`src/rtl/lpddr2_bridge_pkg.sv`:
```
// Shared types and constants for the LPDDR2 Avalon-MM bridge.
// Holds the FSM state encoding and default sizing.
package lpddr2_bridge_pkg;

    localparam int BRIDGE_ADDR_W  = 27;
    localparam int BRIDGE_DATA_W  = 32;
    localparam int BRIDGE_TIMEOUT = 1023;

    localparam logic [31:0] BRIDGE_TIMEOUT_DATA = 32'hDEADBEEF;

    typedef enum logic [2:0] {
        IDLE    = 3'd0,
        RD_CMD  = 3'd1,
        RD_DATA = 3'd2,
        WR_CMD  = 3'd3,
        ACK     = 3'd4,
        RELEASE = 3'd5
    } bridge_state_t;

endpackage

```
`src/rtl/bridge_timeout.sv`:
```
// Saturating wait-state counter for the LPDDR2 bridge.
// expired_o is high once the count has reached TIMEOUT.
module bridge_timeout
    import lpddr2_bridge_pkg::*;
#(
    parameter int TIMEOUT = BRIDGE_TIMEOUT
) (
    input  logic clk,
    input  logic rst,
    input  logic clear_i,
    input  logic enable_i,
    output logic expired_o
);

    localparam int CW = (TIMEOUT < 1) ? 1 : $clog2(TIMEOUT + 1);
    localparam logic [CW-1:0] LIMIT = CW'(TIMEOUT);

    logic [CW-1:0] cnt_q;
    logic [CW-1:0] cnt_d;

    // Next count: clear wins, otherwise count up and hold at LIMIT.
    always_comb begin
        cnt_d = cnt_q;
        if (clear_i) begin
            cnt_d = '0;
        end else if (enable_i && (cnt_q != LIMIT)) begin
            cnt_d = cnt_q + 1'b1;
        end
    end

    // Count register.
    always_ff @(posedge clk or posedge rst) begin
        if (rst) begin
            cnt_q <= '0;
        end else begin
            cnt_q <= cnt_d;
        end
    end

    assign expired_o = (cnt_q == LIMIT);

endmodule

```
`src/rtl/lpddr2_avalon_bridge.sv`:
```
// CPU level-request port to LPDDR2 controller Avalon-MM bridge.
// One transaction per request assertion, bounded by a timeout.
module lpddr2_avalon_bridge
    import lpddr2_bridge_pkg::*;
#(
    parameter int ADDR_W  = BRIDGE_ADDR_W,
    parameter int DATA_W  = BRIDGE_DATA_W,
    parameter int TIMEOUT = BRIDGE_TIMEOUT
) (
    input  logic                clk,
    input  logic                rst,
    input  logic [ADDR_W-1:0]   cpu_address,
    input  logic [DATA_W-1:0]   cpu_write_data,
    input  logic                cpu_rreq,
    input  logic                cpu_wreq,
    output logic [DATA_W-1:0]   cpu_read_data,
    output logic                cpu_ack,
    output logic                cpu_busy,
    output logic                cpu_error,
    input  logic                ctl_init_done,
    output logic [ADDR_W-1:0]   avm_address,
    output logic                avm_read,
    output logic                avm_write,
    output logic [DATA_W-1:0]   avm_writedata,
    output logic [DATA_W/8-1:0] avm_byteenable,
    output logic                avm_burstcount,
    input  logic                avm_waitrequest,
    input  logic [DATA_W-1:0]   avm_readdata,
    input  logic                avm_readdatavalid
);

    localparam logic [DATA_W-1:0] TO_DATA = DATA_W'(BRIDGE_TIMEOUT_DATA);

    bridge_state_t     state_q, state_d;
    logic [ADDR_W-1:0] addr_q, addr_d;
    logic [DATA_W-1:0] wdata_q, wdata_d;
    logic [DATA_W-1:0] rdata_q, rdata_d;
    logic              err_q, err_d;
    logic              to_clear, to_enable, to_expired;

    assign to_clear  = (state_d != state_q);
    assign to_enable = (state_q == RD_CMD) ||
                       (state_q == WR_CMD) ||
                       (state_q == RD_DATA);

    bridge_timeout #(
        .TIMEOUT (TIMEOUT)
    ) u_timeout (
        .clk       (clk),
        .rst       (rst),
        .clear_i   (to_clear),
        .enable_i  (to_enable),
        .expired_o (to_expired)
    );

    // Next-state and datapath updates; a timeout aborts to ACK.
    always_comb begin
        state_d = state_q;
        addr_d  = addr_q;
        wdata_d = wdata_q;
        rdata_d = rdata_q;
        err_d   = err_q;
        unique case (state_q)
            IDLE: begin
                if (ctl_init_done) begin
                    if (cpu_wreq) begin
                        addr_d  = cpu_address;
                        wdata_d = cpu_write_data;
                        state_d = WR_CMD;
                    end else if (cpu_rreq) begin
                        addr_d  = cpu_address;
                        state_d = RD_CMD;
                    end
                end
            end
            RD_CMD: begin
                if (!avm_waitrequest) begin
                    state_d = RD_DATA;
                end else if (to_expired) begin
                    rdata_d = TO_DATA;
                    err_d   = 1'b1;
                    state_d = ACK;
                end
            end
            WR_CMD: begin
                if (!avm_waitrequest) begin
                    state_d = ACK;
                end else if (to_expired) begin
                    err_d   = 1'b1;
                    state_d = ACK;
                end
            end
            RD_DATA: begin
                if (avm_readdatavalid) begin
                    rdata_d = avm_readdata;
                    state_d = ACK;
                end else if (to_expired) begin
                    rdata_d = TO_DATA;
                    err_d   = 1'b1;
                    state_d = ACK;
                end
            end
            ACK: begin
                state_d = RELEASE;
            end
            RELEASE: begin
                if (!cpu_rreq && !cpu_wreq) begin
                    state_d = IDLE;
                end
            end
            default: begin
                state_d = IDLE;
            end
        endcase
    end

    // State, command and response registers.
    always_ff @(posedge clk or posedge rst) begin
        if (rst) begin
            state_q <= IDLE;
            addr_q  <= '0;
            wdata_q <= '0;
            rdata_q <= '0;
            err_q   <= 1'b0;
        end else begin
            state_q <= state_d;
            addr_q  <= addr_d;
            wdata_q <= wdata_d;
            rdata_q <= rdata_d;
            err_q   <= err_d;
        end
    end

    assign avm_read       = (state_q == RD_CMD);
    assign avm_write      = (state_q == WR_CMD);
    assign avm_address    = addr_q;
    assign avm_writedata  = wdata_q;
    assign avm_byteenable = '1;
    assign avm_burstcount = 1'b1;

    assign cpu_ack       = (state_q == ACK);
    assign cpu_busy      = (state_q != IDLE);
    assign cpu_error     = err_q;
    assign cpu_read_data = rdata_q;

endmodule
```
`config.mk`:
```
export PLATFORM = ihp-sg13g2
export DESIGN_NAME = lpddr2_avalon_bridge
export DESIGN_NICKNAME = d
export VERILOG_FILES = /design/src/rtl/lpddr2_bridge_pkg.sv /design/src/rtl/bridge_timeout.sv /design/src/rtl/lpddr2_avalon_bridge.sv
export SDC_FILE = /design/constraint.sdc
export NUM_CORES = 1
export LEC_CHECK = 0
export ABC_AREA = 1
export BUFFER_PORTS_ARGS = -buffer_cell sg13g2_buf_2
export CORE_MARGIN = 30
export CORE_UTILIZATION = 30
export CTS_BUF_LIST = sg13g2_buf_4
export DETAILED_ROUTE_END_ITERATION = 8
export PLACE_DENSITY = 0.64
export SYNTH_ARGS = -nofsm -noshare
export SYNTH_HDL_FRONTEND = slang
export SYNTH_HIERARCHICAL = 1
export SYNTH_SLANG_ARGS = --single-unit
```
`constraint.sdc`:
```
create_clock -name clk -period 4.5 [get_ports clk]
set_input_delay 0 -clock clk [delete_from_list [all_inputs] [get_ports clk]]
set_output_delay 0 -clock clk [all_outputs]
set_load 0.05 [all_outputs]
```
`ihp-sg13g2_excerpts/config.mk`:
```
# Excerpt of ihp-sg13g2/config.mk
# The design's config.mk overrides what is set with ?=.
export DONT_USE_CELLS += \
sg13g2_lgcp_1 \
sg13g2_sighold \
sg13g2_slgcp_1 \
sg13g2_dfrbp_2
export CORE_MARGIN ?= 17.5
export PLACE_DENSITY ?= 0.65
export MIN_ROUTING_LAYER    ?= Metal2
export MAX_ROUTING_LAYER    ?= Metal5
```
`ihp-sg13g2_excerpts/tech.lef`:
```
# Excerpt of ihp-sg13g2/lef/sg13g2_tech.lef
LAYER Metal1
  TYPE ROUTING ;
  DIRECTION HORIZONTAL ;
  PITCH 0.42 ;
  WIDTH 0.16 ;
END Metal1
LAYER Metal2
  TYPE ROUTING ;
  DIRECTION VERTICAL ;
  PITCH 0.48 ;
  WIDTH 0.20 ;
END Metal2
LAYER Metal3
  TYPE ROUTING ;
  DIRECTION HORIZONTAL ;
  PITCH 0.42 ;
  WIDTH 0.20 ;
END Metal3
LAYER Metal4
  TYPE ROUTING ;
  DIRECTION VERTICAL ;
  PITCH 0.48 ;
  WIDTH 0.20 ;
END Metal4
LAYER Metal5
  TYPE ROUTING ;
  DIRECTION HORIZONTAL ;
  PITCH 0.42 ;
  WIDTH 0.20 ;
END Metal5
# Excerpt of ihp-sg13g2/lef/sg13g2_stdcell.lef
SITE CoreSite
  CLASS CORE ;
  SIZE 0.48 BY 3.78 ;
END CoreSite
```
`ihp-sg13g2_excerpts/setRC.tcl`:
```
# Excerpt of ihp-sg13g2/setRC.tcl
# Resistance in kohm and capacitance in pF, per um of wire. Final timing uses extracted values instead.
set_layer_rc -layer Metal2 -resistance 2.53519E-03 -capacitance 1.69121E-04
set_layer_rc -layer Metal3 -resistance 1.54329E-03 -capacitance 1.82832E-04
set_layer_rc -layer Metal4 -resistance 6.31424E-04 -capacitance 1.66454E-04
set_layer_rc -layer Metal5 -resistance 6.84051E-04 -capacitance 8.57431E-05
set_wire_rc -signal -resistance 2.07259E-03 -capacitance 1.73072E-04
set_wire_rc -clock -resistance 2.48603E-03 -capacitance 1.44812E-04
```
`ihp-sg13g2_excerpts/cells.lib`:
```
/* An excerpt, not the whole library; the values are those that the flow read. It holds, for a
   selection of cell families, the type with the most instances after synthesis of the first run. It
   also covers part of the worst setup path after synthesis of the first run. Some of that path's
   arcs have their delay table, with only the index points near the path's slews and loads.
   Everything else is left out. */
/* ihp-sg13g2/lib/sg13g2_stdcell_typ_1p20V_25C.lib */
library (sg13g2_stdcell_typ_1p20V_25C) {
  delay_model : table_lookup;
  capacitive_load_unit (1,pf);
  leakage_power_unit : "1pW";
  time_unit : "1ns";
  voltage_unit : "1V";
  input_threshold_pct_fall : 50;
  input_threshold_pct_rise : 50;
  nom_temperature : 25;
  nom_voltage : 1.2;
  output_threshold_pct_fall : 50;
  output_threshold_pct_rise : 50;
  slew_lower_threshold_pct_fall : 20;
  slew_lower_threshold_pct_rise : 20;
  slew_upper_threshold_pct_fall : 80;
  slew_upper_threshold_pct_rise : 80;
  operating_conditions (sg13g2_stdcell_typ_1p20V_25C) {
    process : 1;
    temperature : 25;
    voltage : 1.2;
  }
  lu_table_template (TIMING_DELAY_7x7ds1) {
    variable_1 : input_net_transition;
    variable_2 : total_output_net_capacitance;
  }
  cell (sg13g2_buf_1) {
    area : 7.2576;
    pin (X) {
      direction : "output";
      function : "A";
      timing () {
        related_pin : "A";
        timing_sense : positive_unate;
        timing_type : combinational;
        cell_rise (TIMING_DELAY_7x7ds1) {
          index_1 ("0.0186, 0.0966");
          index_2 ("0.001, 0.0234, 0.039, 0.0648");
          values ( \
            "0.0497009, 0.115315, 0.158891, 0.230819", \
            "0.0829743, 0.149228, 0.192875, 0.26469" \
          );
        }
      }
    }
    pin (A) {
      direction : "input";
      capacitance : 0.00226339;
      rise_capacitance : 0.00229273;
      fall_capacitance : 0.00223405;
    }
  }
  cell (sg13g2_dfrbpq_1) {
    area : 48.9888;
    cell_leakage_power : 510.516;
    pin (Q) {
      direction : "output";
      function : "IQ";
      timing () {
        related_pin : "CLK";
        timing_sense : non_unate;
        timing_type : rising_edge;
        cell_rise (TIMING_DELAY_7x7ds1) {
          index_1 ("0.0186, 0.0966");
          index_2 ("0.001, 0.0234");
          values ( \
            "0.156312, 0.221556", \
            "0.193883, 0.259702" \
          );
        }
      }
    }
    pin (CLK) {
      direction : "input";
      capacitance : 0.00276968;
      rise_capacitance : 0.00296935;
      fall_capacitance : 0.00253673;
    }
    pin (D) {
      direction : "input";
      capacitance : 0.00141962;
      rise_capacitance : 0.00140953;
      fall_capacitance : 0.00142972;
    }
    pin (RESET_B) {
      direction : "input";
      capacitance : 0.00508666;
      rise_capacitance : 0.00509659;
      fall_capacitance : 0.00507838;
    }
    ff (IQ,IQN) {
      clear : "RESET_B'";
      clocked_on : "CLK";
      next_state : "D";
    }
  }
  cell (sg13g2_inv_1) {
    area : 5.4432;
    pin (Y) {
      direction : "output";
      function : "!(A)";
      timing () {
        related_pin : "A";
        timing_sense : negative_unate;
        timing_type : combinational;
        cell_rise (TIMING_DELAY_7x7ds1) {
          index_1 ("0.0186, 0.0966, 0.174");
          index_2 ("0.001, 0.0234, 0.039");
          values ( \
            "0.0205647, 0.0848969, 0.128137", \
            "0.0398334, 0.127379, 0.172342", \
            "0.0494593, 0.16103, 0.211237" \
          );
        }
        cell_fall (TIMING_DELAY_7x7ds1) {
          index_1 ("0.0186, 0.0966, 0.174");
          index_2 ("0.001, 0.0234, 0.039");
          values ( \
            "0.0198838, 0.0721482, 0.106608", \
            "0.0396842, 0.11785, 0.155482", \
            "0.0504068, 0.151895, 0.196172" \
          );
        }
      }
    }
    pin (A) {
      direction : "input";
      capacitance : 0.00286745;
      rise_capacitance : 0.0029192;
      fall_capacitance : 0.00281571;
    }
  }
  cell (sg13g2_mux2_1) {
    area : 18.144;
    cell_leakage_power : 246.339;
    pin (X) {
      direction : "output";
      function : "(!S*A0)+(S*A1)";
    }
    pin (A0) {
      direction : "input";
      capacitance : 0.00278055;
      rise_capacitance : 0.00282301;
      fall_capacitance : 0.00273808;
    }
    pin (A1) {
      direction : "input";
      capacitance : 0.00288461;
      rise_capacitance : 0.0029269;
      fall_capacitance : 0.00284232;
    }
    pin (S) {
      direction : "input";
      capacitance : 0.00505031;
      rise_capacitance : 0.00509659;
      fall_capacitance : 0.00500403;
    }
  }
  cell (sg13g2_nand2_1) {
    area : 7.2576;
    cell_leakage_power : 81.2456;
    pin (Y) {
      direction : "output";
      function : "!(A*B)";
    }
    pin (A) {
      direction : "input";
      capacitance : 0.00288593;
      rise_capacitance : 0.00292764;
      fall_capacitance : 0.00284422;
    }
    pin (B) {
      direction : "input";
      capacitance : 0.00297812;
      rise_capacitance : 0.00309603;
      fall_capacitance : 0.0028602;
    }
  }
  cell (sg13g2_nand2_2) {
    area : 10.8864;
    pin (Y) {
      direction : "output";
      function : "!(A*B)";
      timing () {
        related_pin : "A";
        timing_sense : negative_unate;
        timing_type : combinational;
        cell_fall (TIMING_DELAY_7x7ds1) {
          index_1 ("0.0186, 0.0966, 0.174");
          index_2 ("0.001, 0.0468, 0.078");
          values ( \
            "0.027759, 0.128487, 0.194985", \
            "0.0486642, 0.169885, 0.237191", \
            "0.0604594, 0.205843, 0.277278" \
          );
        }
      }
    }
    pin (A) {
      direction : "input";
      capacitance : 0.00559162;
      rise_capacitance : 0.00568422;
      fall_capacitance : 0.00549903;
    }
    pin (B) {
      direction : "input";
      capacitance : 0.00571313;
      rise_capacitance : 0.00595231;
      fall_capacitance : 0.00547395;
    }
  }
  cell (sg13g2_nor2b_1) {
    area : 9.072;
    pin (Y) {
      direction : "output";
      function : "!(A+!B_N)";
      timing () {
        related_pin : "B_N";
        timing_sense : positive_unate;
        timing_type : combinational;
        cell_fall (TIMING_DELAY_7x7ds1) {
          index_1 ("0.0186, 0.0966");
          index_2 ("0.001, 0.0234, 0.039");
          values ( \
            "0.0589287, 0.112919, 0.147915", \
            "0.0923238, 0.147495, 0.182569" \
          );
        }
      }
    }
    pin (A) {
      direction : "input";
      capacitance : 0.00292348;
      rise_capacitance : 0.00299738;
      fall_capacitance : 0.00284958;
    }
    pin (B_N) {
      direction : "input";
      capacitance : 0.00226593;
      rise_capacitance : 0.00229613;
      fall_capacitance : 0.00223574;
    }
  }
}
```
; ---- Word level (Yosys, flattened, before mapping)
; Index checks and enable logic that the tools add are counted.
[totals]
reg_bits = 105
inputBits = 98
out_inout_bits = 101
[classes]
n_addsub = 1
eq_ne = 11
muxes = 21
reduce_logical = 17
[ops]
columns = op, n
row1 = $mux W32, 3
row2 = $pmux W32 S2, 1
row3 = $mux W27, 2
row4 = $mux W3, 8
row5 = $mux W10, 2
row6 = $pmux W3 S6, 1
row7 = $add A10 B1 Y10 const B, 1
row8 = $eq A10 B10 Y1 const B, 1
row9 = $ne A10 B10 Y1 const B, 1
row10 = $reduce_and A3 Y1, 3
row11 = $reduce_bool A2 Y1, 4
row12 = $eq A3 B2 Y1 const B, 2
row13 = $eq A3 B3 Y1 const B, 2
row14 = $ne A2 B1 Y1 const B, 2
row15 = $eq A3 B1 Y1 const B, 1
row16 = $logic_not A3 Y1, 1
row17 = $mux W1, 3
row18 = $ne A3 B3 Y1, 1
row19 = $reduce_bool A3 Y1, 1
row20 = $logic_and A1 B1 Y1, 2
row21 = $logic_not A1 Y1, 2
row22 = $logic_or A1 B1 Y1, 2
row23 = $ne A2 B2 Y1 const B, 1
row24 = $pmux W1 S2, 1
row25 = 2 further kinds, 2

; ---- Longest topological paths before layout
; Gate-level depths: netlist of the first run.
[logic_depth]
word_depth = 6
ltp_mapped = 19

; ---- Modules after synthesis
; Netlist of the first run, hierarchy kept.
[by_module_without_submodules]
columns = module, n_inst, cells_per_inst, area_each_um2, seq_area_each_um2
row1 = lpddr2_avalon_bridge, 1, 319, 7068.9, 4653.9
row2 = bridge_timeout, 1, 79, 1046.9, 489.9

; ---- Worst setup path after synthesis of the first run
; Ideal clock, no wire load.
[synth_path]
kind = register to register
start = register u_timeout.cnt_q[0]
end = register u_timeout.cnt_q[0]
setup_time_ps = 120
arrival_ps = 1785
t_required_ps = 4380
slack_ps = 2596
stages_incl_launch_ff = 18
n_path_buf = 2
path_cell_list = dfrbpq_1 -> nand2_2 -> nor3_2 -> nand3_1 -> nor3_2 -> nand3_1 -> inv_1 -> inv_1 -> nor2b_1 -> nor2_1 -> nand3_1 -> nand2_1 -> nand2_1 -> buf_1 -> inv_1 -> buf_1 -> nand4_1 -> nand2_1
[synth_via]
elab_chain_len = 6
[synth_rtl]
columns = element, line
row1 = from (decl), bridge_timeout.sv:18  ; logic [CW-1:0] cnt_q;
row2 = from (signal assigned), bridge_timeout.sv:36  ; cnt_q <= cnt_d;
row3 = $eq A10 B10 Y1 (*), bridge_timeout.sv:40  ; assign expired_o = (cnt_q == LIMIT);
row4 = net to_expired, lpddr2_avalon_bridge.sv:39  ; logic to_clear, to_enable, to_expired;
row5 = $mux W3 (*), "lpddr2_avalon_bridge.sv:79, lpddr2_avalon_bridge.sv:88, lpddr2_avalon_bridge.sv:97"
row6 = $mux W3 (on tied branches), "lpddr2_avalon_bridge.sv:94, lpddr2_avalon_bridge.sv:77, lpddr2_avalon_bridge.sv:86"
row7 = $pmux W3 S6 (*), lpddr2_avalon_bridge.sv:63  ; unique case (state_q)
row8 = $ne A3 B3 Y1 (*), lpddr2_avalon_bridge.sv:41  ; assign to_clear = (state_d != state_q);
row9 = net to_clear, lpddr2_avalon_bridge.sv:39
row10 = $mux W10 or $reduce_bool A2 Y1 (tied branches), n/a
; The timed path passes the listed nets; every way through them passes the cells marked *. The select of a mux whose other input is x is not followed.
; A chain may end at the register's enable or synchronous reset.

; ---- Worst setup path after layout of the first run
[layout_path]
start = register u_timeout.cnt_q[1]
end = register u_timeout.cnt_q[6]
; The elaborated chain is that of the path after synthesis.

; ---- Cells and area after synthesis of the first run, for the excerpt's cell types
[synth_cell_usage]
columns = cell, n, total_area_um2
row1 = dfrbpq_1, 105, 5143.8
row2 = mux2_1, 59, 1070.5
row3 = nand2_1, 49, 355.6
row4 = inv_1, 43, 234.1
row5 = buf_1, 9, 65.3
row6 = nand2_2, 5, 54.4
row7 = nor2b_1, 3, 27.2
row8 = other types (15), 125, 1164.8
row9 = all cells, 398, 8115.8

; ---- Worst setup path after synthesis of the first run, arc by arc
; Ideal clock, no wire load.
[synth_path_start]
kind = register to register
launch_clk_at_ns = 0.0000
[synth_arcs]
columns = cell, arc, edges, in_slew_ns, fanout, output_load_pF, arc_delay_ns
row1 = dfrbpq_1, CLK->Q, rise->rise, 0.0000, 5, 0.0182, 0.1972
row2 = nand2_2, A->Y, rise->fall, 0.0830, 3, 0.0105, 0.0694
row3 = nor3_2, C->Y, fall->rise, 0.0540, 4, 0.0118, 0.1066
row4 = nand3_1, A->Y, rise->fall, 0.1138, 4, 0.0138, 0.1598
row5 = nor3_2, C->Y, fall->rise, 0.1456, 3, 0.0089, 0.1172
row6 = nand3_1, A->Y, rise->fall, 0.1095, 3, 0.0112, 0.1405
row7 = inv_1, A->Y, fall->rise, 0.1254, 5, 0.0152, 0.1046
row8 = inv_1, A->Y, rise->fall, 0.0865, 2, 0.0054, 0.0517
row9 = nor2b_1, B_N->Y, fall->fall, 0.0356, 1, 0.0031, 0.0712
row10 = nor2_1, A->Y, fall->rise, 0.0271, 2, 0.0058, 0.0730
row11 = nand3_1, A->Y, rise->fall, 0.0729, 1, 0.0029, 0.0737
row12 = nand2_1, B->Y, fall->rise, 0.0580, 1, 0.0029, 0.0457
row13 = nand2_1, A->Y, rise->fall, 0.0333, 1, 0.0022, 0.0398
row14 = buf_1, A->X, fall->fall, 0.0285, 9, 0.0272, 0.1208
row15 = inv_1, A->Y, fall->rise, 0.0913, 3, 0.0115, 0.0790
row16 = buf_1, A->X, rise->rise, 0.0665, 10, 0.0310, 0.1575
row17 = nand4_1, C->Y, rise->fall, 0.1346, 1, 0.0029, 0.1291
row18 = nand2_1, B->Y, fall->rise, 0.0789, 1, 0.0014, 0.0478
[synth_path_end]
arrival_ns = 1.7849
t_required_ns = 4.3804
slack_ns = 2.5956

==> summary by stage, run 1 <==
Route
The pre-antenna-repair detailed-routing pass consisted of 4 iterations. The via count normalized by instance count is 5.31. In this run, the number of DRC markers left after iteration 0 of detailed routing was 182. The highest layer touched by signal routing is Metal4. After detailed routing, the total wire length is 22400 um.

The number of antenna-violating nets in the routed design is 0. After detailed routing, the wire length on Metal2 is 12300 um. The routed design uses 9890 um of Metal3 wire. Summing over every cut layer, the via total after detailed routing is 3876.

The total DRC errors in the routed layout is 0. The detailed-route wire length per cell is 30.7 um. The routed wire length on Metal4 is 197 um.

Global route
After global routing the overflow that remains totals 0. The number of antenna violations at the first check in global routing is 0. The maximum number of pins on one net before global-route repair is 17. The number of global-route vias before repair is 4253.

The global-route wire length before repair is 32900 um. The global routing usage summed across all routing layers is 0.0590.

Floorplanning
The region available for standard cell placement spans 26700 um^2. The total number of tap cells is 0. The I/O pin total is 199.

The die width is 224 um. The height of the die is 224 um. The area enclosed by the die boundary is 50400 um^2. The initial utilization of the core area, before any placement, comes to 0.304. After floorplanning, the core was divided into 43 placement rows.

Place
At the end of routability-driven placement, the weighted congestion stood at 0.589. The detailed placement HPWL is 17100 um. After detailed placement, the design holds a cell count of 611.

The number of buffers inserted by port buffering is 193.

Worst setup path
The worst register-to-register path ends at u_timeout/cnt_q[6]. The required time of the worst setup path is 4.69 ns. At the worst endpoint, the arrival time is 2.28 ns.

Counting cells, the worst reg-to-reg path comes to 16. STA classifies the critical path startpoint as a register. The worst register-to-register path begins at u_timeout/cnt_q[1]. STA classifies the critical path endpoint as a register. The critical path class is reg -> reg. Along the worst path, the maximum fanout reaches 7.

The setup slack on the worst flop-to-flop path is 2.41 ns.

Power and ir drop
The internal power component is 0.00252 W. The power density normalized to cell area is 337 nW/um^2. The fraction of power consumed by sequential logic is 0.500. Of the total power, the clock network draws 0.086. The power share of the combinational group is 0.414. The net switching power figure is 0.00145 W.

Of the total power, the share spent switching nets is 0.365. VDD sags by at most 0.00242 V. The leakage power summed over all cells is 1020 nW.

Synthesis
The most repeated cell in the gate-level netlist after synthesis is sg13g2_dfrbpq_1. In this run the cell area of the synthesized design comes to 8120 um^2. Synthesis inferred 105 register bits.

Each instance of the synthesized netlist takes up on average 20.4 um^2. In the synthesized netlist the dominant register cell turns out to be sg13g2_dfrbpq_1. The post-synthesis cell count is 398. Ranked by instance count, the synthesized netlist is headed by sg13g2_dfrbpq_1 (105), sg13g2_mux2_1 (59), sg13g2_nand2_1 (49). By area the synthesized netlist is led by sg13g2_dfrbpq_1 (63%), sg13g2_mux2_1 (13%), sg13g2_nand2_1 (4.4%). The sequential area share after synthesis is 0.634. The unique cell type count in the Yosys netlist is 22.

The synthesized design spends more area on one cell type than any other, namely sg13g2_dfrbpq_1. The warning count from the yosys run is 4. The share of the synthesized area in the top cell type is 0.634.

Job
The tool flagged a number of max-cap violations equal to 0.

STA
Adding up every negative setup slack in the final design gives 0 ns. The highest achievable clock rate is 478 MHz. The worst pin sits at a relative slew slack of 0.889. The clock arrives with 0.00647 ns of skew. The count of final setup violators is 0. Setup repair after global routing left no endpoint under its margin.

Of the available clock period, the critical path in the final layout requires 0.465. The number of max-fanout violations in the final report is 1. The final count of pins violating max slew is 0. The time the worst path needs with I/O delays and setup is 2.09 ns. The hold violation total from the final report is 0.

For the pin with the worst max-slew slack, the measured transition is 0.278 ns.

Status
The final reports fail on fanout limit. The run finished, with violations left.

Final layout
The share of post-route cells with drive strength above 1 is 0.301. The layout overhead on the synthesized area is 44.8%. The non-filler instance count after layout is 730. The number of diodes is 0. After the last flow step, the layout net total stands at 823.

CTS
The level count of the clock H-tree is 4. The clock-pin slew of the registers on the worst-case setup and hold paths is 0.06 ns. The clock reaches the later pin of the worst-skew pair after 0.30 ns. The cts-stage hold buffer count is 95. The CTS tree is done. After clock tree synthesis, the setup repair step added 0 buffers. The total number of clock tree sinks is 105. The clock passes through at most 2 buffers.

The number of buffers created by CTS is 17. The post-CTS resize count is 0. The clock tree root driver cell is sg13g2_buf_4.

Worst hold path
The tightest min-delay check is of the in -> async type.
-- metrics by stage --
| step | utilization | cell area [um^2] | power, W | setup slack (ns) | hold slack (ns) |
|---|---|---|---|---|---|
| after floorplan | - | 8140 | 0.00308 | 2.60 | 0.103 |
| after CTS | 0.441 | 11800 | 0.00400 | 2.40 | 0.00313 |
| after global placement | 0.372 | 9920 | 0.00358 | 2.50 | 0.173 |
| final | 0.441 | 11800 | 0.00396 | 2.41 | 0.0263 |
| after detailed placement | 0.372 | 9920 | 0.00360 | 2.42 | 0.175 |
| after global routing | 0.441 | 11800 | 0.00415 | 2.17 | 0.00840 |
-- sequential cells by signal, indices dropped and copies added, names as in the netlist --
signal / count
state_q: 3
u_timeout/cnt_q: 10
avm_writedata: 32
cpu_read_data: 32
avm_address: 27
cpu_error: 1
-- worst max path at each step --
stage	end	from	slack (ns)
after global placement	u_timeout/cnt_q[3]	u_timeout/cnt_q[0]	2.50
after global routing	u_timeout/cnt_q[6]	u_timeout/cnt_q[1]	2.17
final	u_timeout/cnt_q[6]	u_timeout/cnt_q[1]	2.41
after detailed placement	u_timeout/cnt_q[6]	u_timeout/cnt_q[1]	2.42
after CTS	u_timeout/cnt_q[3]	u_timeout/cnt_q[1]	2.40
after floorplan	u_timeout/cnt_q[0]	u_timeout/cnt_q[0]	2.60
-- final cells by class --
class                   instances  area [um^2]
tie cells                       5         36.3
clock buffers                  17          247
multi-input cells             227         2470
fillers                      1555        14900
clock inverters                 7         38.1
repair buffers                325         3570
inverters                      44          245
flip-flops and latches        105         5140
-- logic make-up after synthesis --
family	share of synthesized area
simple gates	0.135
flops	0.634
buf+inv	0.0606
mux	0.132
compound gates	0.0373
other cells	0.000894
-- critical path, stage by stage, from the launching register on --
cell and delay [ns]:
sg13g2_dfrbpq_1 0.23, sg13g2_nand2_2 0.09, sg13g2_nor3_2 0.12, sg13g2_nand3_1 0.19, sg13g2_nor3_2 0.14, sg13g2_nand3_1 0.16, sg13g2_inv_1 0.15, sg13g2_inv_1 0.07
sg13g2_nor2b_1 0.08, sg13g2_nor2_1 0.09, sg13g2_nand3_1 0.09, sg13g2_nand2_1 0.05, sg13g2_nand2_1 0.06, sg13g2_inv_1 0.11, sg13g2_buf_1 0.19, sg13g2_nand3_1 0.12
sg13g2_nand2_1 0.06
-- cells in the final DEF, fill, tap and decap left out, drive strengths merged --
| cell | count |
|---|---|
| nand3b | 1 |
| nand3 | 16 |
| a21o | 1 |
| a21oi | 27 |
| nand4 | 1 |
| buf | 247 |
| mux2 | 59 |
| nor3 | 14 |
| dfrbpq | 105 |
| nor2 | 45 |
| inv | 51 |
| dlygate4sd3 | 95 |
| nor4 | 1 |
| nand2 | 54 |
| o21ai | 5 |
| tiehi | 5 |
| nor2b | 3 |
-- layer usage --
layer / vias up / track usage
Metal4: 0 / 0
Metal5: - / 0
Metal1: 2026 / -
Metal3: 49 / 0.0935
Metal2: 1801 / 0.148
-- power groups by stage --
| stage | registers, W | logic [W] | clock network, W |
|---|---|---|---|
| after floorplan | 0.00264 | 0.000442 | 0 |
| after global placement | 0.00199 | 0.00159 | 0 |
| after detailed placement | 0.00200 | 0.00160 | 0 |
| after CTS | 0.00198 | 0.00165 | 0.000360 |
| after global routing | 0.00202 | 0.00174 | 0.000390 |
| final | 0.00198 | 0.00164 | 0.000342 |
No activity file was read; power rests on OpenSTA's default activity.
==> inputs of run 2 (changes only) <==
--- a/config.mk
+++ b/config.mk
@@ -5,7 +5,7 @@
 export SDC_FILE = /design/constraint.sdc
 export NUM_CORES = 1
 export LEC_CHECK = 0
-export ABC_AREA = 1
+export ABC_AREA = 0
 export BUFFER_PORTS_ARGS = -buffer_cell sg13g2_buf_2
 export CORE_MARGIN = 30
 export CORE_UTILIZATION = 30
==> constraint.sdc (replaced) <==
create_clock -name clk -period 2.15 [get_ports clk]
set_input_delay 0 -clock clk [delete_from_list [all_inputs] [get_ports clk]]
set_output_delay 0 -clock clk [all_outputs]
set_load 0.05 [all_outputs]
==> run 2 against run 1 <==
The flow still finishes with violations (fanout limit). Die area is 0.23% higher. Via count is 0.80% higher. Global-route usage hardly changed. Final cell count is 2.7% lower. Maximum frequency is 27% higher. Hold slack worse by 0.0019 ns. Worst setup slack worse by 1.9 ns. Largest power group unchanged.
==> summary by stage, run 2 <==
Final layout
The non-filler instance count after layout is 710. The number of antenna diodes in the final layout is 0. The top cell types in the final layout, fill and taps aside, are sg13g2_buf_2 (194), sg13g2_dfrbpq_1 (105), sg13g2_dlygate4sd3_1 (95). The share of post-route cells with drive strength above 1 is 0.311. The filler cell count in the final layout is 1530.

The most frequent standard cell in the layout excluding fill and tap cells is sg13g2_buf_2. The layout overhead on the synthesized area is 43.9%. The net total in the final layout is 803.

Synthesis
The post-synthesis register bit count is 105. The share of the synthesized netlist area taken by xor and xnor gates is 0.00178. Of the post-synthesis cell area, the dominant cell type holds 0.632. Yosys printed 4 warnings. The multiplexer area fraction after synthesis is 0.138. For this run, the register share of the synthesized area comes to 0.632. The biggest area contributor in the post-synthesis netlist is sg13g2_dfrbpq_1.

The fraction of the mapped netlist area in simple logic gates is 0.0789. The unique cell type count in the Yosys netlist is 31. The cell area after technology mapping is 8140 um^2. After synthesis, the cell types taking the most area are sg13g2_dfrbpq_1 (63%), sg13g2_mux2_1 (14%), sg13g2_inv_1 (4.3%). The dominant register cell in the synthesized netlist is sg13g2_dfrbpq_1. Dividing the synthesized area by the synthesized cell count gives 21.6 um^2. The complex-gate fraction of the synthesized area was 0.0667. Ranked by instance count, the synthesized netlist is headed by sg13g2_dfrbpq_1 (105), sg13g2_inv_1 (64), sg13g2_mux2_1 (62). Synthesis produced 377 cells. The most repeated cell in the gate-level netlist after synthesis is sg13g2_dfrbpq_1.

The main combinational cell family by area after synthesis is multiplexers.

Place
The pre-CTS setup slack is 0.522 ns. The cell count after placement is 591. Input and output buffers added on the ports amount to 193.

At the end of routability-driven placement, the weighted congestion stood at 0.585. Summed over all nets, the half-perimeter wirelength after detailed placement is 17100 um.

Floorplanning
The die width is 225 um. Across the placement rows, the number of tap cells is 0. The starting density of the core is 0.305. Measured along the y axis, the die boundary spans 225 um. The standard-cell row count is 43. The core region area is 26700 um^2.

For this design the top-level I/O count stands at 199. The area enclosed by the die boundary is 50500 um^2.

Worst setup path
STA puts the critical path data required time at 2.34 ns. The number of cell instances on the worst register-to-register path is 10. The critical-path maximum fanout is 8. The largest single stage delay on the critical path is 0.24 ns. The critical path goes through nand4_1 > nor2_2 > nand4_1 > inv_1 > nor3_1 > nor2b_1 > o21ai_1 > buf_1 > buf_1 > nor3_1. Data on the critical path arrives at its endpoint at 1.85 ns. The launch instance of the worst register-to-register path is u_timeout/cnt_q[7]. On the critical path, the stage with the largest delay is an instance of sg13g2_dfrbpq_1. The setup slack on the worst flop-to-flop path is 0.50 ns. The critical path class is reg -> reg. The launching element type of the critical path is a register. The worst register-to-register path ends at u_timeout/cnt_q[8]. The worst setup path is captured at a register.

Worst hold path
The classification of the worst-slack hold path is in -> reg. The worst hold path begins at avm_readdatavalid. The worst hold path stage count is 4. The worst hold path terminates at cpu_read_data[18].

Power and ir drop
The analysis attributes to cell leakage a power of 1030 nW. VDD sags by at most 0.00632 V. The power density normalized to cell area is 694 nW/um^2.

Global route
The number of global-route vias before repair is 4150. In the global route stage, overall resource usage came out at 0.0591. The maximum number of pins on one net before global-route repair is 17. The global-route congestion overflow total is 0.

The number of antenna violations at the first check in global routing is 0. The first global-routing pass estimated 32700 um of wire.

CTS
In this run the clock root is driven by a sg13g2_buf_4. Counting the buffers created by CTS gives 17. The total number of clock tree sinks is 105. The later-pin clock latency in the skew report is 0.31 ns. The clock tree synthesis step divided the H-tree into 4 levels.

Buffers inserted to repair hold after CTS numbered 93. The clock-pin slew of the registers on the worst-case setup and hold paths is 0.05 ns. Counting along the longest clock path gives a buffer depth of 2.

After clock tree synthesis, the repair step resized 0 gates. The CTS tree is done. The number of setup buffers added after CTS is 0.

Status
The checks that failed: fanout limit. The flow ran to the end, but the final reports show violations.

STA
The worst path in the final design needs a cycle of 1.65 ns, including I/O delays and setup. Measured against its own limit, the worst slew margin works out to 0.874. The count of final setup violators is 0. For this run, the top clock speed supported by timing is 605 MHz. On the final layout, the worst clock skew is 0.00588 ns.

Dividing the final minimum period by the clock period gives 0.769. Setup repair after global routing left no endpoint under its margin. The smallest setup slack after layout is 0.496 ns. Adding up every negative setup slack in the final design gives 0 ns.

The number of max-fanout violations in the final report is 1. The hold violation total from the final report is 0. The final count of pins violating max slew was 0.

The actual slew at the worst max-slew pin is 0.317 ns.

Route
The via count of the routed design is 3907. The detailed-route wire length per cell is 32.2 um. The number of antenna-violating nets in the routed design is 0. The number of search-and-repair iterations in the first detailed-routing pass is 4. For this run, design rule violations remaining after detail routing come to 0. The via count normalized by instance count is 5.50. The DRC marker count from the first detailed-route iteration is 167.

The routed wire length is 22900 um.

Job
The reported max-cap violation count is 0.
## run 2: cell types whose count changed after synthesis, moves of 10 or more
cell            before  now
sg13g2_inv_1        43   64
sg13g2_nor2_1       45   10
sg13g2_a21oi_1      27   11
sg13g2_o21ai_1       5   15
sg13g2_a22oi_1       0   26
sg13g2_nand2_1      49   13
sg13g2_nand3_1      16    2
## run 2: power by group
group          total, W  internal (W)  switching (W)
clock          0.000715      0.000299       0.000415
sequential      0.00410       0.00379       0.000302
combinational   0.00332       0.00113        0.00220
## run 2: worst max-delay path by stage
stage                                   from                 end  slack [ns]
after floorplan                          rst      avm_address[0]        0.30
after global placement    u_timeout/cnt_q[7]  u_timeout/cnt_q[4]        0.56
after detailed placement  u_timeout/cnt_q[7]  u_timeout/cnt_q[8]        0.52
after CTS                 u_timeout/cnt_q[7]  u_timeout/cnt_q[8]        0.49
after global routing      u_timeout/cnt_q[7]  u_timeout/cnt_q[8]        0.32
final                     u_timeout/cnt_q[7]  u_timeout/cnt_q[8]        0.50
## run 2: cells by family after synthesis
family                 count (synthesis)
flip-flops                           105
buffers and inverters                 85
AND/OR/NAND/NOR                       69
multiplexers                          62
AO/OA/AOI/OAI                         54
XOR/XNOR                               1
other                                  1
## run 2: per-layer routing
layer,part of all wire,wire length (um),GRT usage,vias up
Metal5,0.00031,7,0,-
Metal3,0.42,9660,0.0911,77
Metal4,0.026,583,0,2
Metal1,-,-,-,1981
Metal2,0.55,12600,0.152,1847
## run 2: metrics by stage
step	utilization	area (um^2)	hold slack [ns]	power [W]
floorplan	-	8170	0.0956	0.00636
global placement	0.370	9880	0.167	0.00730
detailed placement	0.370	9880	0.171	0.00735
CTS	0.438	11700	0.00138	0.00818
global route	0.439	11700	0.0109	0.00849
finish	0.439	11700	0.0244	0.00813
## run 2: critical path, delay by kind of cell, from the launching register on
kind | cells | cell delay (ns)
AO/OA/AOI/OAI | 1 | 0.18
buffers and inverters | 3 | 0.44
flip-flops | 1 | 0.24
AND/OR/NAND/NOR | 6 | 0.67
## run 2: area by class of cell
type / count / area [um^2] / share of cell area
Sequential cell: 105 / 5140 / 0.439
Timing Repair Buffer: 326 / 3580 / 0.305
Multi-Input combinational cell: 186 / 2330 / 0.198
Inverter: 64 / 348 / 0.0297
Clock buffer: 17 / 247 / 0.0211
Clock inverter: 7 / 38.1 / 0.00325
Tie cell: 5 / 36.3 / 0.00310
==> inputs of run 3 (changes only) <==
==> constraint.sdc (replaced) <==
create_clock -name clk -period 1.7 [get_ports clk]
set_input_delay 0 -clock clk [delete_from_list [all_inputs] [get_ports clk]]
set_output_delay 0 -clock clk [all_outputs]
set_load 0.05 [all_outputs]
==> run 3 against run 2 <==
The run still ends with fanout limit unresolved. Via count fell by 1.2%. Cell area up 0.14%. Die area stayed put. Sequential share of layout area down 0.061 points. Register-to-register slack got worse by 0.36 ns. Core utilization up 0.061 points. Hold slack improved by 0.013 ns. Combinational power is 27% higher. Final cell count down 0.14%. Sequential power is 27% higher. Critical endpoint is now cpu_read_data[7]. Largest power group unchanged.
==> summary by stage, run 3 (synthesis results as in run 2) <==
Status
The flow ran to the end, but the final reports show violations. The final reports fail on fanout limit.

STA
Setup repair after global routing left no endpoint under its margin. The worst clock skew is 0.00927 ns. Measured against its own limit, the worst slew margin works out to 0.860.

At the pin with the least slew margin, the transition time is 0.351 ns. The final count of pins violating max slew is 0. Static timing analysis puts the maximum clock frequency at 641 MHz. The number of max-fanout violations in the final report came to 1. The fraction of the cycle the final worst path needs is 0.918. The final total negative setup slack is 0 ns. The count of final setup violators is 0. The worst path needs 1.56 ns of the cycle, external delays included. The hold violation total from the final report was 0.

Worst setup path
Traced cell by cell, the critical path runs through nand4_1 > nor2_2 > nand4_1 > inv_2 > nor2b_1 > a22oi_1 > or2_1 > buf_1 > a22oi_1. STA classifies the critical path endpoint as a register. By startpoint and endpoint, the worst setup path is classified as reg -> reg. The number of buffers and inverters on the critical path is 2. The worst register-to-register path ends at cpu_read_data[7]. The critical path's largest stage delay is 0.23 ns.

STA classifies the critical path startpoint as a register. The launch instance of the worst register-to-register path is u_timeout/cnt_q[7]. The kind of cell adding the most delay to the critical path is simple AND/OR/NAND/NOR gates.

The slowest stage cell on the critical path is sg13g2_dfrbpq_1. The required time of the worst setup path is 1.87 ns. The critical-path maximum fanout is 8. The setup check on the worst reg-to-reg path leaves a slack of 0.14 ns. STA puts the critical path data arrival time at 1.73 ns. The number of cell instances on the worst register-to-register path is 9. The most critical setup path has its startpoint at u_timeout/cnt_q[7].

Place
The cell count after placement is 590. The detailed placement HPWL is 17100 um. The number of buffers inserted by port buffering is 193.

The post-place instance area is 9900 um^2. The final RePlAce weighted congestion is 0.581.

Final layout
The end-of-flow core utilization is 0.440. For this run, the post-layout net count is 802. Of the cells placed in the final design, the portion with a size suffix greater than 1 is 0.322. The non-filler instance count after layout is 709. After routing the design area is 11700 um^2.

Counting the fill cells in the layout gives 1537. The number of antenna diodes in the final layout is 0. The top cell types in the final layout, fill and taps aside, are sg13g2_buf_2 (197), sg13g2_dfrbpq_1 (105), sg13g2_dlygate4sd3_1 (95). The most frequent standard cell in the layout excluding fill and tap cells is sg13g2_buf_2. The layout overhead on the synthesized area is 44.1%.

Floorplanning
The floorplan step defined a core boundary enclosing 26700 um^2. The standard-cell row count is 43. The area enclosed by the die boundary is 50500 um^2.

The I/O pin total is 199. The die width is 225 um. Tap insertion was completed with 0 tapcells.

For this configuration, the core starts out at a cell density of 0.305. Measured along the y axis, the die boundary spans 225 um.

Worst hold path
In this run the most critical hold path is launched from avm_waitrequest. The worst hold path stage count is 4. The endpoint of the worst hold-timing path is state_q[2]. The worst hold path belongs to the class in -> reg.

Route
The DRC marker count from the first detailed-route iteration is 171. The via count of the routed design is 3862. The number of antenna-violating nets in the routed design is 0.

The number of search-and-repair iterations in the first detailed-routing pass is 4. After detailed routing, the number of vias per cell comes to 5.45. The routed wire length is 22500 um.

Dividing the detail-routed wire length by the instance count gives 31.7 um. After detailed routing, the number of remaining DRC violations is 0.

CTS
The number of buffers created by CTS is 17. The total number of clock tree sinks is 105. In this run the post-CTS setup repair buffer count came out at 0.

The clock tree root driver cell is sg13g2_buf_4. In this run the deepest clock path goes through 2 buffers. The level count of the clock H-tree is 4. TritonCTS built the clock tree. After clock tree synthesis, the clock-pin slew on the worst setup and hold paths is 0.05 ns. Clock latency on the worst-skew pair, taken at its later pin, is 0.30 ns.

Global route
The maximum number of pins on one net before global-route repair is 17. The number of antenna violations at the first check in global routing is 0. In the global route stage, Metal3 resource usage came out at 0.0877. For this run, global-route usage on Metal2 was measured as 0.153. The Metal4 usage in global routing is 0. The global routing stage identified its most utilized layer as Metal2. The number of global-route vias before repair is 4082. Global routing finished with a remaining overflow of 0.

The global-route wire length before repair is 32400 um. The global routing usage summed across all routing layers is 0.0584.

Power and ir drop
The power density normalized to cell area is 880 nW/um^2. Total power for the finished layout comes to 0.0103 W. VDD sags by at most 0.0154 V. Summed over all cells, the static leakage comes to 1030 nW.

Job
The reported max-cap violation count is 0.
run 3: cell count changes in the layout (fill, tap and decap cells not counted):
cell,change
sg13g2_buf_1,-6
sg13g2_buf_2,+3
sg13g2_buf_4,+2
sg13g2_inv_1,-2
sg13g2_inv_2,+2
run 3: worst reg2reg max path: cells and delay by family, from the launching register on:
family	cells	stage delay, ns
AND/OR/NAND/NOR	5	0.72
flip-flops	1	0.23
buffers and inverters	2	0.26
AO/OA/AOI/OAI	2	0.22
run 3: area by class of cell:
class / count / area [um^2] / share of cell area
Multi-Input combinational cell: 186 / 2330 / 0.198
Tie cell: 5 / 36.3 / 0.00309
Timing Repair Buffer: 325 / 3590 / 0.306
Clock buffer: 17 / 247 / 0.0210
Inverter: 64 / 352 / 0.0300
Clock inverter: 7 / 38.1 / 0.00325
Sequential cell: 105 / 5140 / 0.438
run 3: per-layer routing:
layer / up-vias / routed length [um] / part of all wire
Metal5: - / 0 / 0
Metal4: 0 / 207 / 0.0092
Metal3: 49 / 9330 / 0.41
Metal2: 1834 / 13000 / 0.58
Metal1: 1979 / - / -
run 3: worst max path at each step:
| stage | to | cells past startpoint |
|---|---|---|
| finish | cpu_read_data[7] | 9 |
| global route | cpu_read_data[30] | 9 |
| CTS | cpu_read_data[7] | 9 |
| detailed placement | cpu_read_data[7] | 9 |
| global placement | cpu_read_data[10] | 9 |
| floorplan | u_timeout/cnt_q[4] | 10 |
run 3: power breakdown:
part	total, W	internal (W)	switching (W)
Combinational	0.00422	0.00144	0.00278
Clock	0.000919	0.000379	0.000540
Sequential	0.00519	0.00480	0.000392
run 3: repair_timing:
action | in CTS | in global routing
endpoints found under the setup margin | 0 | 23
hold buffers | 95 | 0
endpoints found under the hold margin | 99 | 0
gates resized for setup | 0 | 2
run 3: stage by stage:
| step | hold slack (ns) | worst slack (ns) |
|---|---|---|
| 2_1_floorplan | 0.0956 | 0.274 |
| 3_3_place_gp | 0.164 | 0.223 |
| 3_5_place_dp | 0.164 | 0.120 |
| 4_1_cts | 0.00871 | 0.0979 |
| 5_1_grt | 0.000986 | 0.0166 |
| 6_report | 0.0373 | 0.140 |
